$ cat src/rtl/vector_cache_pkg.sv
// Shared types and sizing for the vector cache write-data-buffer path.
package vector_cache_pkg;

    localparam int unsigned WDB_ENTRY_NUM        = 16;
    localparam int unsigned WDB_IDX_W            = $clog2(WDB_ENTRY_NUM);
    localparam int unsigned WDB_RD_LAT           = 2;
    localparam int unsigned WR_DONE_DELAY        = 4;
    localparam int unsigned TXNID_W              = 8;
    localparam int unsigned MSHR_ENTRY_IDX_WIDTH = 5;

    typedef struct packed {
        logic [WDB_IDX_W-1:0]            db_entry_id;
        logic [TXNID_W-1:0]              txnid;
        logic [MSHR_ENTRY_IDX_WIDTH-1:0] rob_entry_id;
    } wdb_req_t;

    // WDB address carries the same id tuple as the request payload
    typedef wdb_req_t wdb_addr_t;

    typedef enum logic [1:0] {
        ENT_FREE  = 2'd0,
        ENT_ALLOC = 2'd1,
        ENT_FULL  = 2'd2,
        ENT_DRAIN = 2'd3
    } wdb_ent_state_e;

endpackage

$ cat src/rtl/wdb_free_list.sv
// Per-entry WDB lifecycle state and lowest-free entry offer.
// VEC_CACHE_WDB_OCC_CNT_EN adds the non-free occupancy counter.
module wdb_free_list
    import vector_cache_pkg::*;
(
    input  logic                 clk,
    input  logic                 rst,
    input  logic                 alloc_rdy,
    input  logic                 fill_hs,
    input  logic [WDB_IDX_W-1:0] fill_idx,
    input  logic                 drain_hs,
    input  logic [WDB_IDX_W-1:0] drain_idx,
    input  logic                 rel_vld,
    input  logic [WDB_IDX_W-1:0] rel_idx,
    output logic                 alloc_vld,
    output logic [WDB_IDX_W-1:0] alloc_idx
`ifdef VEC_CACHE_WDB_OCC_CNT_EN
    ,
    output logic [WDB_IDX_W:0]   occ
`endif
);

    wdb_ent_state_e state     [WDB_ENTRY_NUM];
    wdb_ent_state_e state_nxt [WDB_ENTRY_NUM];
    logic           alloc_fire;
    logic           rel_fire;

    always_ff @(posedge clk or posedge rst) begin
        if (rst) begin
            for (int i = 0; i < int'(WDB_ENTRY_NUM); i++) state[i] <= ENT_FREE;
        end else begin
            for (int i = 0; i < int'(WDB_ENTRY_NUM); i++) state[i] <= state_nxt[i];
        end
    end

    // Lowest-index free entry wins the offer
    always_comb begin
        alloc_vld = 1'b0;
        alloc_idx = '0;
        for (int i = int'(WDB_ENTRY_NUM) - 1; i >= 0; i--) begin
            if (state[i] == ENT_FREE) begin
                alloc_vld = 1'b1;
                alloc_idx = WDB_IDX_W'(i);
            end
        end
    end

    assign alloc_fire = alloc_vld & alloc_rdy;
    assign rel_fire   = rel_vld & (state[rel_idx] == ENT_DRAIN);

    // Illegal fills/drains leave the entry untouched
    always_comb begin
        for (int i = 0; i < int'(WDB_ENTRY_NUM); i++) state_nxt[i] = state[i];
        if (alloc_fire) state_nxt[alloc_idx] = ENT_ALLOC;
        if (fill_hs && state[fill_idx] == ENT_ALLOC) state_nxt[fill_idx] = ENT_FULL;
        if (drain_hs && state[drain_idx] == ENT_FULL) state_nxt[drain_idx] = ENT_DRAIN;
        if (rel_fire) state_nxt[rel_idx] = ENT_FREE;
    end

`ifdef VEC_CACHE_WDB_OCC_CNT_EN
    always_ff @(posedge clk or posedge rst) begin
        if (rst) begin
            occ <= '0;
        end else if (alloc_fire && !rel_fire) begin
            occ <= occ + 1'b1;
        end else if (rel_fire && !alloc_fire) begin
            occ <= occ - 1'b1;
        end
    end
`endif

    fill_to_alloc_entry: assert property (@(posedge clk) disable iff (rst)
        fill_hs |-> state[fill_idx] == ENT_ALLOC)
        else $error("wdb fill to entry that is not allocated");

    drain_of_full_entry: assert property (@(posedge clk) disable iff (rst)
        drain_hs |-> state[drain_idx] == ENT_FULL)
        else $error("wdb drain of entry that is not full");

endmodule

$ cat src/rtl/wdb_agent.sv
// Write-data-buffer agent: allocates WDB entries, fills them, drains them to the data ram.
// VEC_CACHE_WDB_OCC_CNT_EN exposes wdb_occ (non-free entry count).
module wdb_agent
    import vector_cache_pkg::*;
(
    input  logic                            clk,
    input  logic                            rst,
    output logic                            alloc_vld,
    output logic [WDB_IDX_W-1:0]            alloc_idx,
    input  logic                            alloc_rdy,
    input  logic                            us_wr_vld,
    input  wdb_req_t                        us_wr_pld,
    output logic                            us_wr_rdy,
    input  logic                            dataram_wr_vld,
    input  wdb_req_t                        dataram_wr_pld,
    output logic                            dataram_wr_rdy,
    output logic                            wdb_mem_en,
    output logic                            wdb_wr_en,
    output wdb_addr_t                       wdb_addr,
    output logic                            ram_wr_vld,
    output wdb_req_t                        ram_wr_pld,
    output logic                            wr_done,
    output logic [MSHR_ENTRY_IDX_WIDTH-1:0] wr_done_idx
`ifdef VEC_CACHE_WDB_OCC_CNT_EN
    ,
    output logic [WDB_IDX_W:0]              wdb_occ
`endif
);

    logic                     fill_hs;
    logic                     drain_hs;
    logic [WR_DONE_DELAY-1:0] pipe_vld;
    wdb_req_t                 pipe_pld [WR_DONE_DELAY];

    // Single-ported WDB: fills always win, drains wait for an idle port
    assign us_wr_rdy      = 1'b1;
    assign dataram_wr_rdy = ~us_wr_vld;
    assign fill_hs        = us_wr_vld & us_wr_rdy;
    assign drain_hs       = dataram_wr_vld & dataram_wr_rdy;
    assign wdb_mem_en     = fill_hs | drain_hs;
    assign wdb_wr_en      = fill_hs;

    always_comb begin
        wdb_addr = '0;
        if (fill_hs) begin
            wdb_addr = us_wr_pld;
        end else if (drain_hs) begin
            wdb_addr = dataram_wr_pld;
        end
    end

    // Tracks WDB read latency and the later write-done point for each drain
    always_ff @(posedge clk or posedge rst) begin
        if (rst) begin
            pipe_vld <= '0;
            for (int i = 0; i < int'(WR_DONE_DELAY); i++) pipe_pld[i] <= '0;
        end else begin
            pipe_vld    <= {pipe_vld[WR_DONE_DELAY-2:0], drain_hs};
            pipe_pld[0] <= dataram_wr_pld;
            for (int i = 1; i < int'(WR_DONE_DELAY); i++) pipe_pld[i] <= pipe_pld[i-1];
        end
    end

    assign ram_wr_vld  = pipe_vld[WDB_RD_LAT-1];
    assign ram_wr_pld  = pipe_pld[WDB_RD_LAT-1];
    assign wr_done     = pipe_vld[WR_DONE_DELAY-1];
    assign wr_done_idx = pipe_pld[WR_DONE_DELAY-1].rob_entry_id;

    wdb_free_list u_free_list (
        .clk       (clk),
        .rst       (rst),
        .alloc_rdy (alloc_rdy),
        .fill_hs   (fill_hs),
        .fill_idx  (us_wr_pld.db_entry_id),
        .drain_hs  (drain_hs),
        .drain_idx (dataram_wr_pld.db_entry_id),
        .rel_vld   (ram_wr_vld),
        .rel_idx   (ram_wr_pld.db_entry_id),
        .alloc_vld (alloc_vld),
        .alloc_idx (alloc_idx)
`ifdef VEC_CACHE_WDB_OCC_CNT_EN
        ,
        .occ       (wdb_occ)
`endif
    );

endmodule
$ cat config.mk
export PLATFORM = ihp-sg13g2
export DESIGN_NAME = wdb_agent
export DESIGN_NICKNAME = d
export VERILOG_FILES = /design/src/rtl/vector_cache_pkg.sv /design/src/rtl/wdb_free_list.sv /design/src/rtl/wdb_agent.sv
export SDC_FILE = /design/constraint.sdc
export NUM_CORES = 1
export LEC_CHECK = 0
export BUFFER_PORTS_ARGS = -buffer_cell sg13g2_buf_2
export CAP_MARGIN = 20
export CELL_PAD_IN_SITES_DETAIL_PLACEMENT = 1
export CELL_PAD_IN_SITES_GLOBAL_PLACEMENT = 2
export CORE_AREA = 18 18 171 174
export DETAILED_ROUTE_END_ITERATION = 10
export DIE_AREA = 0 0 189 192
export PLACE_DENSITY = 0.85
export SLEW_MARGIN = 10
export SYNTH_ARGS = -nofsm -noshare
export SYNTH_HDL_FRONTEND = slang
export SYNTH_SLANG_ARGS = --single-unit
$ cat constraint.sdc
create_clock -name clk -period 1.9 [get_ports clk]
set_input_delay 0.38 -clock clk [delete_from_list [all_inputs] [get_ports clk]]
set_output_delay 0.38 -clock clk [all_outputs]
set_load 0.01 [all_outputs]
## Yosys cells after proc, flatten, opt, wreduce, memory -nomap -nowiden

Index checks and enable logic that the tools add are counted.

- Magnitude comparators: 8
- Equality and inequality tests: 3
- Muxes and demuxes: 55
- Bitwise gates (word level): 18
- Reduce and logical (&&, ||, !) cells: 22

Operators by type and width:

| operator | number |
|---|---|
| 32-bit two-way mux | 4 |
| 4-bit two-way mux | 16 |
| 17-bit two-way mux | 2 |
| 16-bit AND | 2 |
| 32-bit AND | 1 |
| 2-bit demux with 4-bit select | 4 |
| 2-bit zero test | 16 |
| 16-bit inverter | 2 |
| 32-bit inverter | 1 |
| 16-bit bitwise OR | 2 |
| 32-bit bitwise OR | 1 |
| 2-bit binary-select mux with 4-bit select | 3 |
| 5-bit greater-or-equal comparator, second input constant | 4 |
| 5-bit by 1-bit less-than comparator with 1-bit output, second input constant | 4 |
| 2-bit two-way mux | 10 |
| 4-bit inverter with 5-bit output | 4 |
| 1-bit two-way mux | 16 |
| 1-bit logical AND | 6 |
| 2-bit equality test, second input constant | 2 |
| 1-bit AND | 3 |
| 2-bit by 1-bit equality test with 1-bit output, second input constant | 1 |
| 1-bit inverter | 1 |
| 1-bit bitwise OR | 1 |

- Register bits after elaboration: 80
- Input port bits: 39
- Logic and storage cells: 131

## Depth between registers and ports, before layout

Gate-level depths: netlist (run 1).

- Depth in word-level cells: 31
- Depth in mapped cells: 9
- Depth with buffers taken out: 8

## By module

Synthesis (run 1) repeated with hierarchy kept, for this count alone.

- Cells, all modules: 440
- Area, all modules: 7480.7 µm²

By module, submodules not included:

| module | times used | cells each | area an instance (µm²) |
|---|---|---|---|
| wdb_free_list | 1 | 307 | 4383.5 |
| wdb_agent | 1 | 133 | 3097.2 |

## Worst setup path before layout (run 1)

OpenSTA, ideal clock, no wires.

- Path kind: in2reg
- From: in us_wr_pld[13] in the netlist's numbering
- To: reg u_free_list.state[30] in the netlist's numbering
- Data arrival time: 1329 ps
- Data required time: 1767 ps
- Path slack: 437 ps
- Stages: 8
- Path buffers: 2
- Path through: buf_16 > mux4_1 > and2_1 > a21o_1 > buf_4 > nor4_2 > a21o_1 > a22oi_1

RTL lines:

| item | line | text |
|---|---|---|
| from (decl) | wdb_agent.sv:12 | `input wdb_req_t us_wr_pld,` |
| to (decl) | wdb_free_list.sv:23 | `wdb_ent_state_e state [WDB_ENTRY_NUM];` |

## Final worst setup path (run 1)

- From: reg u_free_list.state[0] in the netlist's numbering
- To: out alloc_idx[1]

- Word-level cells in the longest chain between the ends: 17

RTL lines:

| item | line | text |
|---|---|---|
| 2-bit zero test | wdb_free_list.sv:41 | `if (state[i] == ENT_FREE) begin` |
| 4-bit two-way mux (16 in a row) | wdb_free_list.sv:41 |  |
| to (decl) | wdb_agent.sv:9 | `output logic [WDB_IDX_W-1:0] alloc_idx,` |

Every way passes these cells.

==> metrics.yaml, run 1 <==
status: "finished with violations"
violations: "max-fanout violations"
finClkSkew_ns: 0.00704
place_area_sq_um: 8340
synth_area_leaders: "dfrbpq_1 (50%), mux4_1 (8.3%), a221oi_1 (4.8%), nor2_1 (3.3%), buf_1 (3.2%)"
nets: 572
numPortBuffers: 87
grt_pass1_wl_um: 29800
cts.sinks: 80
p_int_w: 0.00460
critical_path_arrival_ns: 1.40
cts_inserted_buffers: 17
drv_slew: 0
taps: 0
yosysSeqAreaShare_pct: 50.1
yosysTopAreaCell: "dfrbpq_1"
start_util_pct: 33.1
drc: 0
area_delta_synth_final_pct: 16.8
n_fill_cell: 1647
timing.final.ws_setup_ns: 0.117
avgSynthCellArea_sq_um: 17.7
cellPowerDensity_nw_per_um2: 686
ir_drop_v: 0.00690
synthCells: 441
leakagePower_nw: 916
pin_count: 89
fmax_ghz: 0.561
synth.most_common_cell: "dfrbpq_1"
cap_violations: 0
dp_slack_ns: 0.122
crit_type: "reg2out"
drt-total-wl_um: 20000
wl_metal4_um: 517
dpl.cell_count: 509
path_max_fanout: 5
grt_overflow: 0
ant_nets: 0
wl_metal3_um: 9660
ys_types: 34
h-tree-depth: 4
ys_top_cells_by_count: "dfrbpq_1 (80), inv_1 (36), nor2_1 (36), buf_1 (35), nor2b_1 (28)"
whs_path_depth: 1
ys.warnings.count: 1
synth_nets: 480
coreArea_sq_um: 23700
worstSetupEndpointType: "output pin"
drtPass1Iterations: 4
antenna_found_initial: 0
synth_top_flop_cell: "dfrbpq_1"
fin_area_sq_um: 9130
drt_iter0_drc: 230
startpoint_type: "flop"
tightest_slew_ns: 0.467
final_hold_viol_count: 0
dieArea_sq_um: 36300
first_global_vias: 3801
layout_min_cycle_time_ns: 1.78
relSlewSlack_pct: 81.4
cts_tree: "done"
cts_root_buf: "buf_8"
pwr-share-clk_pct: 28.9
r2r_cells: 6
clkLatencyLatePin_ns: 0.29
wl_per_cell_um: 37.7
combPwrFrac_pct: 24.0
synth_seq_cells: 80
grt_max_degree: 17
period_share_pct: 93.8
antennaDiodeCount: 0
switching_power_w: 0.00166
drv_fanout: 1
seq_power_share_pct: 47.1
required_ns: 1.52
die_w_um: 189
setup_viol: 0
via_per_inst: 6.77
vias: 3597
stdcell_count: 531
p_sw_share_pct: 26.5
place_congestion: 0.570
synth_top_area_share_pct: 50.1
gr-usage-all-layers_pct: 7.44
drive_gt1_share_pct: 23.2
cts_hold_buf: 0
num_rows: 41
worst_hold_path_type: "in2reg"
cts_buffer_depth: 2
dp_hpwl_um: 15900
wl_metal2_um: 9790
finalPower_w: 0.00626
die_h_um: 192
netlist_area_sq_um: 7820
path_clk_slew_ns: 0.03
[worst max-delay path, stage by stage (launching register included)]
cell and delay, ns:
dfrbpq_1 0.23, nor2_1 0.16, nor2_1 0.08, o21ai_1 0.11, nand3b_1 0.16, a21o_2 0.21, inv_1 0.06, buf_2 0.09
[cell type report]
type	instances	area, sq um	area share, %
flip-flops and latches	80	3920	42.9
multi-input cells	268	3150	34.5
repair buffers	129	1100	12.1
clock buffers	17	749	8.21
inverters	36	198	2.17
tie cells	1	7.26	0.0795
[what timing repair did]
action	in CTS	in global routing
setup buffers	0	5
resized for setup	0	3
setup endpoints to repair	0	1
[cell families after synthesis]
| family | count (synthesis) | share of synthesized area [%] |
|---|---|---|
| compound gates | 91 | 13.4 |
| buf+inv | 92 | 9.58 |
| flops | 80 | 50.1 |
| mux | 17 | 8.28 |
| other cells | 1 | 0.0928 |
| simple gates | 160 | 18.6 |
[placed cells by master, fill, tap and decap left out, drive strengths merged]
master	instances
nand4	3
o21ai	11
mux4	17
and3	2
nor3	6
nand3b	2
nand3	1
nand2	26
or2	9
a22oi	21
buf	146
or4	1
and4	2
tiehi	1
a221oi	26
nor2	38
dfrbpq	80
nor4	9
nand2b	15
and2	16
a21oi	28
a21o	5
or3	2
inv	36
nor2b	28
[final timing paths]
check / from / endpoint / slack [ns]
min reg2reg: pipe_pld[20] / wr_done_idx[3] / 0.19
max reg2reg: ram_wr_pld[14] / u_free_list.state[10] / 0.30
min in group asynchronous: rst / pipe_pld[55] / 0.49
min: dataram_wr_pld[2] / pipe_pld[53] / 0.19
max: u_free_list.state[0] / alloc_idx[1] / 0.12
max in group asynchronous: rst / u_free_list.state[29] / 1.03
[power by group through the flow]
stage               sequential, W  clock (W)  combinational (W)
global route              0.00298    0.00189            0.00166
CTS                       0.00293    0.00183            0.00145
detailed placement        0.00294          0            0.00144
floorplan                 0.00280          0            0.00109
global placement          0.00293          0            0.00141
finish                    0.00295    0.00181            0.00150
[sequential cells by signal, summed over array words and instances, names as in the netlist]
register,flops
pipe_pld,22
wr_done_idx,5
pipe_vld,4
ram_wr_pld,17
u_free_list.state,32
[layer usage]
| layer | GRT usage, % | vias up | share of wire, % |
|---|---|---|---|
| Metal5 | 0 | - | 0.14 |
| Metal4 | 0.0503 | 4 | 2.6 |
| Metal3 | 12.6 | 89 | 48 |
| Metal2 | 17.7 | 1726 | 49 |
| Metal1 | - | 1778 | - |
[stage by stage]
step / TNS [ns] / util (%) / hold slack [ns]
2_1_floorplan: 0 / - / 0.184
3_3_place_gp: 0 / 35.2 / 0.184
3_5_place_dp: 0 / 35.2 / 0.185
4_1_cts: 0 / 38.4 / 0.169
5_1_grt: -0.00765 / 38.6 / 0.164
6_report: 0 / 38.6 / 0.187
(Power assumes the default switching activity.)
==> run 2, diff against run 1 <==
--- a/config.mk
+++ b/config.mk
@@ -5,11 +5,12 @@
 export SDC_FILE = /design/constraint.sdc
 export NUM_CORES = 1
 export LEC_CHECK = 0
-export BUFFER_PORTS_ARGS = -buffer_cell sg13g2_buf_2
+export BUFFER_PORTS_ARGS = -buffer_cell sg13g2_buf_4
 export CAP_MARGIN = 20
 export CELL_PAD_IN_SITES_DETAIL_PLACEMENT = 1
 export CELL_PAD_IN_SITES_GLOBAL_PLACEMENT = 2
 export CORE_AREA = 18 18 171 174
+export CTS_CLUSTER_DIAMETER = 30
 export DETAILED_ROUTE_END_ITERATION = 10
 export DIE_AREA = 0 0 189 192
 export PLACE_DENSITY = 0.85
==> constraint.sdc (replaced) <==
create_clock -name clk -period 1.9 [get_ports clk]
set_input_delay 0.38 -clock clk [delete_from_list [all_inputs] [get_ports clk]]
set_output_delay 0.38 -clock clk [all_outputs]
set_load 0.1 [all_outputs]
==> metrics.yaml, run 2 (synthesized netlist as in run 1, its figures left out) <==
status: "finished with violations"
violations: "max-fanout violations"
grt_overflow: 0  # unchanged
final_common_cell: "buf_4"
pin_count: 89  # unchanged
dp_hpwl_um: 16500  # +3.5%
cap_violations: 0  # unchanged
path_clk_slew_ns: 0.03  # about the same
r2r_cells: 6  # unchanged
place_congestion: 0.566  # -0.72%
clkLatencyLatePin_ns: 0.30  # about the same
vias: 3622  # +0.70%
drtPass1Iterations: 5  # +1
crit_type: "reg2out"
grt_pass1_wl_um: 30900  # +3.4%
switching_power_w: 0.00220  # +33%
drt_iter0_drc: 270  # +17%
ir_drop_v: 0.0104  # +51%
cellPowerDensity_nw_per_um2: 720  # +4.9%
seq_power_share_pct: 42.7  # -4.4 points
holdWs_ns: 0.176  # -0.0117 ns
area_delta_synth_final_pct: 22.7
combPwrFrac_pct: 30.9  # +6.9 points
critical_path_arrival_ns: 1.43  # +0.03 ns
startpoint_type: "flop"
tightest_slew_ns: 0.541  # +0.0741 ns
fmax_ghz: 0.553  # -1.4%
worstSetupEndpointType: "output pin"
taps: 0  # unchanged
cts_tree: "done"
cts_inserted_buffers: 17  # unchanged
dieArea_sq_um: 36300  # unchanged
drv_slew: 0  # unchanged
grt_max_degree: 17  # unchanged
via_per_inst: 6.90  # +1.8%
drive_gt1_share_pct: 24.0  # +0.84 points
relSlewSlack_pct: 78.4  # -3.0 points
first_global_vias: 3760  # -1.1%
whs_path_depth: 1  # unchanged
cts_buffer_depth: 2  # unchanged
largest_reg_flops: 32  # unchanged
h-tree-depth: 4  # unchanged
stdcell_count: 525  # -1.1%
antennaDiodeCount: 0  # unchanged
die_h_um: 192  # unchanged
period_share_pct: 95.2  # +1.3 points
start_util_pct: 33.1  # unchanged
pwr-share-clk_pct: 26.4  # -2.5 points
final_hold_viol_count: 0  # unchanged
drc: 0  # unchanged
coreArea_sq_um: 23700  # unchanged
ant_nets: 0  # unchanged
final_cell_mix: "buf_4 (87), dfrbpq_1 (80), inv_1 (35)"
worst_hold_path_type: "in2reg"
cts_hold_buf: 0  # unchanged
setup_viol: 0  # unchanged
numPortBuffers: 87  # unchanged
path_max_fanout: 5  # unchanged
layout_min_cycle_time_ns: 1.81  # +0.0253 ns
cts_root_buf: "buf_8"
wl_per_cell_um: 39.8  # +5.7%
cts.sinks: 80  # unchanged
dpl.cell_count: 507  # -0.39%
regMostFlops: "u_free_list.state"
gr-usage-all-layers_pct: 7.88  # +0.44 points
die_w_um: 189  # unchanged
p_int_w: 0.00470  # +2.1%
drv_fanout: 1  # unchanged
leakagePower_nw: 904  # -1.4%
nets: 566  # -1.0%
drt-total-wl_um: 20900  # +4.5%
antenna_found_initial: 0  # unchanged
num_rows: 41  # unchanged
required_ns: 1.52  # about the same
p_sw_share_pct: 31.9  # +5.4 points
finClkSkew_ns: 0.00619  # -0.000850 ns
## run 2: changes by cell type in the layout (fill, tap and decap cells not counted), sizes merged
cell	delta
buf	-6
## run 2: cell type report
cell class,instances,area (sq um)
clock buffers,17,749
fillers,1599,14100
inverters,36,198
multi-input cells,268,3170
flip-flops and latches,80,3920
tie cells,1,7.26
repair buffers,123,1550
## run 2: final timing paths
check | from | end | slack (ns)
setup / recovery | u_free_list.state[6] | alloc_idx[1] | 0.09
hold / removal | dataram_wr_pld[3] | pipe_pld[54] | 0.18
setup reg to reg | ram_wr_pld[13] | u_free_list.state[2] | 0.29
hold reg to reg | pipe_pld[67] | ram_wr_pld[16] | 0.19
max in group asynchronous | rst | ram_wr_pld[14] | 1.03
min in group asynchronous | rst | ram_wr_pld[2] | 0.47
## run 2: critical path, cell delays in order (launching register included)
cell	delay (ns)
dfrbpq_1	0.24
nor2_2	0.09
or2_1	0.11
o21ai_1	0.14
nand3b_1	0.15
a21o_1	0.16
inv_1	0.10
buf_8	0.14
## run 2: through the flow
stage               utilization [%]  cell area, sq um  total power, W  worst slack [ns]  setup TNS (ns)
finish                         40.6              9590         0.00690            0.0916               0
floorplan                         -              7830         0.00440             0.144               0
detailed placement             37.2              8810         0.00503             0.175               0
global placement               37.2              8810         0.00499             0.243               0
global route                   40.6              9590         0.00717           -0.0109         -0.0109
CTS                            40.4              9560         0.00689            0.0152               0
## run 2: layer usage
| layer | wire [um] | up-vias | global-route usage [%] | share of wire [%] |
|---|---|---|---|---|
| Metal2 | 10500 | 1743 | 19.8 | 50 |
| Metal5 | 28 | - | 0 | 0.13 |
| Metal1 | - | 1771 | - | - |
| Metal3 | 9670 | 106 | 12.5 | 46 |
| Metal4 | 717 | 2 | 0.163 | 3.4 |
## run 2: power by group through the flow
| stage | clock network (W) | registers [W] | logic (W) |
|---|---|---|---|
| detailed placement | 0 | 0.00295 | 0.00207 |
| finish | 0.00182 | 0.00295 | 0.00214 |
| floorplan | 0 | 0.00281 | 0.00159 |
| CTS | 0.00185 | 0.00293 | 0.00211 |
| global route | 0.00191 | 0.00298 | 0.00228 |
| global placement | 0 | 0.00295 | 0.00204 |
## run 2: repair_timing
action                                  CTS  global route
pin swaps                                 0             1
setup buffers                             0             1
endpoints found under the setup margin    1             2
gates resized for setup                   1             4
